$ cat src/rtl/gpio_pkg.sv
// Shared widths, the GPIO write record and the occupancy-width helper for the GPIO write buffer.
package gpio_pkg;

   localparam int GPIO_ADDR_W = 32;
   localparam int GPIO_DATA_W = 8;

   typedef struct packed {
      logic [GPIO_ADDR_W-1:0] addr;
      logic [GPIO_DATA_W-1:0] data;
   } gpio_wr_t;

   // Width needed to hold an occupancy value from 0 up to and including depth.
   function automatic int cnt_w(input int depth);
      return $clog2(depth + 1);
   endfunction

endpackage

$ cat src/rtl/gpio_fifo_mem.sv
// Register array for the GPIO write buffer: one synchronous write port, one combinational read port.
// Each entry holds a packed {addr, data} record laid out like gpio_pkg::gpio_wr_t.
module gpio_fifo_mem
   import gpio_pkg::*;
#(
   parameter int DEPTH = 8,
   parameter int W     = $bits(gpio_wr_t),
   localparam int PW   = $clog2(DEPTH)
) (
   input  logic          clk,
   input  logic          we,
   input  logic [PW-1:0] waddr,
   input  logic [W-1:0]  wdata,
   input  logic [PW-1:0] raddr,
   output logic [W-1:0]  rdata
);

   // Storage is not reset; the buffer only ever reads entries it has written.
   logic [W-1:0] mem [DEPTH];

   always_ff @(posedge clk) begin
      if (we) mem[waddr] <= wdata;
   end

   assign rdata = mem[raddr];

endmodule

$ cat src/rtl/gpio_write_buffer.sv
// Show-ahead FIFO capturing processor GPIO write strobes and draining them over valid/ready.
// Optional macro GPIO_WRITE_BYPASS_EN: an empty buffer passes a write straight through when the sink is ready.
module gpio_write_buffer
   import gpio_pkg::*;
#(
   parameter int DEPTH  = 8,
   parameter int ADDR_W = GPIO_ADDR_W,
   parameter int DATA_W = GPIO_DATA_W
) (
   input  logic                       clk,
   input  logic                       rst,
   input  logic                       GPIOEn,
   input  logic [ADDR_W-1:0]          GPIOaddr,
   input  logic [DATA_W-1:0]          GPIO,
   output logic                       out_valid,
   input  logic                       out_ready,
   output logic [ADDR_W-1:0]          out_addr,
   output logic [DATA_W-1:0]          out_data,
   output logic                       full,
   output logic                       empty,
   output logic [cnt_w(DEPTH)-1:0]    count,
   output logic                       overflow,
   input  logic                       clr_ovf
);

   // Handshake: the sink takes the head entry in any cycle where out_valid and out_ready
   // are both high; out_valid never drops and out_addr/out_data never change until then.

   localparam int PW = $clog2(DEPTH);
   localparam int CW = cnt_w(DEPTH);
   localparam int W  = ADDR_W + DATA_W;
   localparam logic [CW-1:0] DEPTH_C = CW'(DEPTH);

   logic [PW-1:0] wr_ptr;
   logic [PW-1:0] rd_ptr;
   logic [W-1:0]  rd_word;
   logic          bypass;
   logic          pop;
   logic          push;
   logic          drop;

   assign full  = (count == DEPTH_C);
   assign empty = (count == '0);

`ifdef GPIO_WRITE_BYPASS_EN
   assign bypass = empty & GPIOEn & out_ready;
`else
   assign bypass = 1'b0;
`endif

   // A bypassed write is consumed directly by the sink and never touches storage.
   assign pop  = ~empty & out_ready;
   assign push = GPIOEn & ~bypass & (~full | pop);
   assign drop = GPIOEn & full & ~pop;

   gpio_fifo_mem #(
      .DEPTH (DEPTH),
      .W     (W)
   ) u_mem (
      .clk   (clk),
      .we    (push),
      .waddr (wr_ptr),
      .wdata ({GPIOaddr, GPIO}),
      .raddr (rd_ptr),
      .rdata (rd_word)
   );

   always_ff @(posedge clk or posedge rst) begin
      if (rst) begin
         wr_ptr   <= '0;
         rd_ptr   <= '0;
         count    <= '0;
         overflow <= 1'b0;
      end else begin
         if (push) wr_ptr <= wr_ptr + PW'(1);
         if (pop)  rd_ptr <= rd_ptr + PW'(1);
         if (push && !pop)      count <= count + CW'(1);
         else if (pop && !push) count <= count - CW'(1);
         // A drop in the same cycle as a clear keeps the flag set.
         if (drop)         overflow <= 1'b1;
         else if (clr_ovf) overflow <= 1'b0;
      end
   end

   always_comb begin
      out_valid = ~empty;
      out_addr  = '0;
      out_data  = '0;
      if (bypass) begin
         out_valid = 1'b1;
         out_addr  = GPIOaddr;
         out_data  = GPIO;
      end else if (!empty) begin
         out_addr  = rd_word[W-1:DATA_W];
         out_data  = rd_word[DATA_W-1:0];
      end
   end

endmodule

$ cat config.mk
export PLATFORM = asap7
export DESIGN_NAME = gpio_write_buffer
export DESIGN_NICKNAME = d
export VERILOG_FILES = /design/src/rtl/gpio_pkg.sv /design/src/rtl/gpio_fifo_mem.sv /design/src/rtl/gpio_write_buffer.sv
export SDC_FILE = /design/constraint.sdc
export NUM_CORES = 1
export LEC_CHECK = 0
export ABC_AREA = 1
export ABC_CLOCK_PERIOD_IN_PS = 420
export BUFFER_PORTS_ARGS = -buffer_cell BUFx4_ASAP7_75t_R
export CORE_ASPECT_RATIO = 1.5
export CORE_MARGIN = 1.5
export CORE_UTILIZATION = 30
export CORNER = TC
export CTS_BUF_LIST = BUFx8_ASAP7_75t_R
export DETAILED_ROUTE_END_ITERATION = 8
export GPL_ROUTABILITY_DRIVEN = 0
export SYNTH_ARGS = -nofsm -noshare
export SYNTH_HDL_FRONTEND = slang
export SYNTH_SLANG_ARGS = --single-unit
$ cat constraint.sdc
# times in ps, capacitances in fF
create_clock -name clk -period 420 [get_ports clk]
set_clock_uncertainty 5 [all_clocks]
set_input_delay 84 -clock clk [delete_from_list [all_inputs] [get_ports clk]]
set_output_delay 84 -clock clk [all_outputs]
set_load 2 [all_outputs]
==> results.py <==
metrics = {
    "logic_synthesis": {
        "synth_fa_ha_area_frac": 0.000910,
        "synth_simple_gate_area_share": 0.142,
        "synth_xor_area_frac": 0.00643,
        "synth-compound-area-share": 0.347,
        "ys_warn_count": 1,
        "yosysSeqAreaShare": 0.434,
        "syn_avg_cell_area_sq_um": 0.136,
        "ys_ff_latch": 331,
        "ys_types": 27,
        "synthCells": 1654,
        "synth_comb_area_leader": "compound AO/OA/AOI/OAI gates",
        "syn-cell-area_sq_um": 224,
    },
    "routing": {
        "drt-wirelength-per-cell_microns": 2.70,
        "first_pass_iters": 4,
        "via_count": 14800,
        "viasPerCell": 7.46,
        "wl_m2_mm": 2.04,
        "drt_iter0_drc": 134,
        "drt.antenna.violating_nets": 0,
        "drt_wl_total_mm": 5.37,
        "dr_wl_m4_microns": 358,
        "remaining_drc_errors": 0,
        "dr_wl_m3_mm": 2.82,
    },
    "clock_network": {
        "cts_tree": "done",
        "clock_sinks": 331,
        "htreeDepth": 2,
        "cts_buffer_depth": 3,
        "cts_made_buffers": 42,
        "insertion_delay_ps": 85,
        "cts.clk_slew.worst_paths_ps": 15,
        "root_buffer": "BUFx8",
    },
    "sta": {
        "worst_pin_slew_ps": 229,
        "timing.final.ws_setup_ps": -13.9,
        "final_hold_viol_count": 0,
        "max_slew_margin": 0.283,
        "setup_viol": 39,
        "report.final.slew_viol_count": 0,
        "holdWs_ps": 24.7,
        "fmax_ghz": 2.30,
        "rsz0062_at_grt": "true",
        "period_share": 1.03,
        "layout_min_cycle_time_ps": 434,
    },
    "die": {
        "rows": 123,
        "num_io_pins": 93,
        "initial_utilization": 0.303,
        "die_h_microns": 36.5,
        "core_area_sq_um": 741,
        "dieArea_sq_um": 924,
        "chipWidth_microns": 25.3,
    },
    "setup_path": {
        "crit_type": "flop to output port",
        "path_max_fanout": 7,
        "worst_setup_path_start_kind": "flop",
        "end_kind": "output port",
        "arrival_ps": 345,
        "cp.required_ps": 331,
    },
    "final_layout": {
        "n_antenna_cell": 0,
        "final_area_sq_um": 253,
        "syn2layout_area_growth_pct": 13.0,
        "drive_gt1_frac": 0.155,
        "finish.cell_count_without_fillers": 1989,
        "final_nets": 1760,
    },
    "placement": {
        "place_area_sq_um": 232,
        "dp_cells": 1868,
        "io_buffer_count": 92,
        "place_hpwl_mm": 3.02,
    },
    "global_route": {
        "grt_max_degree": 63,
        "grt_usage": 0.0685,
        "grt.overflow.total": 0,
        "grt_pass1_wl_mm": 7.95,
        "first_global_vias": 13700,
    },
    "run_status": {
        "status": "complete, but fails checks",
        "violations": "setup timing",
    },
    "power_and_ir_drop": {
        "pwr_density_cell_nw_per_um2": 22500,
        "p_leak_nw": 219,
        "irDropWorstVdd_v": 0.00620,
    },
    "flow_run": {
        "cap_violations": 0,
    },
    "worst_hold_path": {
        "hold_path_class": "input port to flop",
    },
}
[critical path, stage by stage (launching register included)]
cell	delay, ps
DFFASRHQNx1	63
BUFx10	34
INVx11	15
BUFx12f	23
AO21x1	22
AO21x1	22
AO21x1	23
AOI21x1	23
BUFx4f	27
[power breakdown]
part           leakage [nW]  switching, W  internal [W]
clock network          13.4      0.000340      0.000435
registers              75.5      0.000352       0.00184
logic                   130       0.00134       0.00140
total                   219       0.00204       0.00367
[kinds of logic after synthesis]
family                     after synthesis
DFF                                    331
buffers and inverters                  192
xor gates and xnor gates                 9
other                                    1
AOI/OAI and AO/OA                      768
and+or+nand+nor                        352
adders and majority gates                1
[cell usage in the layout (no fill, tap or decap)]
cell	netlist	final
AO21x1	402	402
OAI21x1	323	323
DFFHQNx1	320	320
NAND2x1	317	317
BUFx4	0	55
BUFx8	0	54
AOI21x1	42	42
BUFx4f	10	41
BUFx3	28	28
INVx1	15	27
BUFx12f	4	27
BUFx6f	4	13
NAND2x2	11	11
DFFASRHQNx1	11	11
TIEHIx1	1	11
XOR2x2	9	9
BUFx10	0	8
AND3x1	7	7
NOR2x1	6	6
INVx2	1	5
BUFx16f	0	4
INVx3	0	3
AND2x2	3	3
NOR2x2	3	3
INVx5	1	2
NOR3x1	2	2
INVx6	0	2
AO32x1	1	1
OR3x1	1	1
OR5x2	1	1
NAND3x1	1	1
INVx11	0	1
FAx1	1	1
BUFx24	0	1
[per-layer routing]
layer,part of all wire,vias to the layer above,track usage
M1,-,5687,-
M2,0.38,8449,0.151
M3,0.53,608,0.149
M4,0.067,99,0.0142
M5,0.029,0,0.0165
M6,0,0,0
M7,0,-,0
[cells in the mapped netlist, drive strengths merged]
library cell	count	area, sq um
AO32	1	0.117
BUF	175	14.7
OR5	1	0.131
OAI21	323	37.7
AO21	402	35.2
NOR2	9	0.962
XOR2	9	1.44
NOR3	2	0.321
FA	1	0.204
NAND3	1	0.160
NAND2	328	29.3
DFFHQN	320	93.3
AOI21	42	4.90
AND2	3	0.262
AND3	7	0.612
INV	17	0.816
TIEHI	1	0.0437
OR3	1	0.0875
DFFASRHQN	11	4.17
[path summary, 6_finish.rpt]
kind / start / to / slack, ps / cells past startpoint
min in group asynchronous: rst / overflow / 28 / 2
worst max-delay path: rd_ptr[0] / out_addr[28] / -14 / 8
worst max register to register: count[2] / u_mem.mem[2][13] / 17 / 10
max in group asynchronous: rst / rd_ptr[0] / 356 / 2
worst min register to register: u_mem.mem[6][38] / u_mem.mem[6][38] / 46 / 1
worst min-delay path: clr_ovf / overflow / 25 / 3
[final cells by class]
| cell class | count | area, sq um |
|---|---|---|
| Clock buffer | 53 | 9.27 |
| Clock inverter | 20 | 1.01 |
| Fill cell | 3382 | 487 |
| Inverter | 17 | 1.02 |
| Multi-Input combinational cell | 1130 | 111 |
| Sequential cell | 331 | 97.5 |
| Tap cell | 246 | 7.17 |
| Tie cell | 11 | 0.481 |
| Timing Repair Buffer | 178 | 25.4 |
| Timing Repair inverter | 3 | 0.292 |
[timing repair]
item / in CTS / in global routing
pin swaps: 28 / 26
gates resized for setup: 122 / 37
endpoints found under the setup margin: 41 / 40
hold buffers: 0 / 0
setup buffers: 14 / 2
gates cloned: 24 / 8
endpoints found under the hold margin: 0 / 0
[registers in the layout (all words and copies together), names as in the netlist]
register and cells:
rd_ptr 3, overflow 1, u_mem.mem 320, count 4, wr_ptr 3
[through the flow]
| stage | setup WS (ps) | total power (W) | setup TNS [ps] | util |
|---|---|---|---|---|
| 2_1_floorplan | 77.5 | 0.00409 | 0 | - |
| 3_3_place_gp | 21.5 | 0.00458 | 0 | 0.313 |
| 3_5_place_dp | 24.7 | 0.00461 | 0 | 0.313 |
| 4_1_cts | -19.2 | 0.00566 | -456 | 0.338 |
| 5_1_grt | -24.4 | 0.00592 | -783 | 0.342 |
| 6_report | -13.9 | 0.00571 | -193 | 0.342 |
Note: power is estimated with default switching activity, not from simulation.
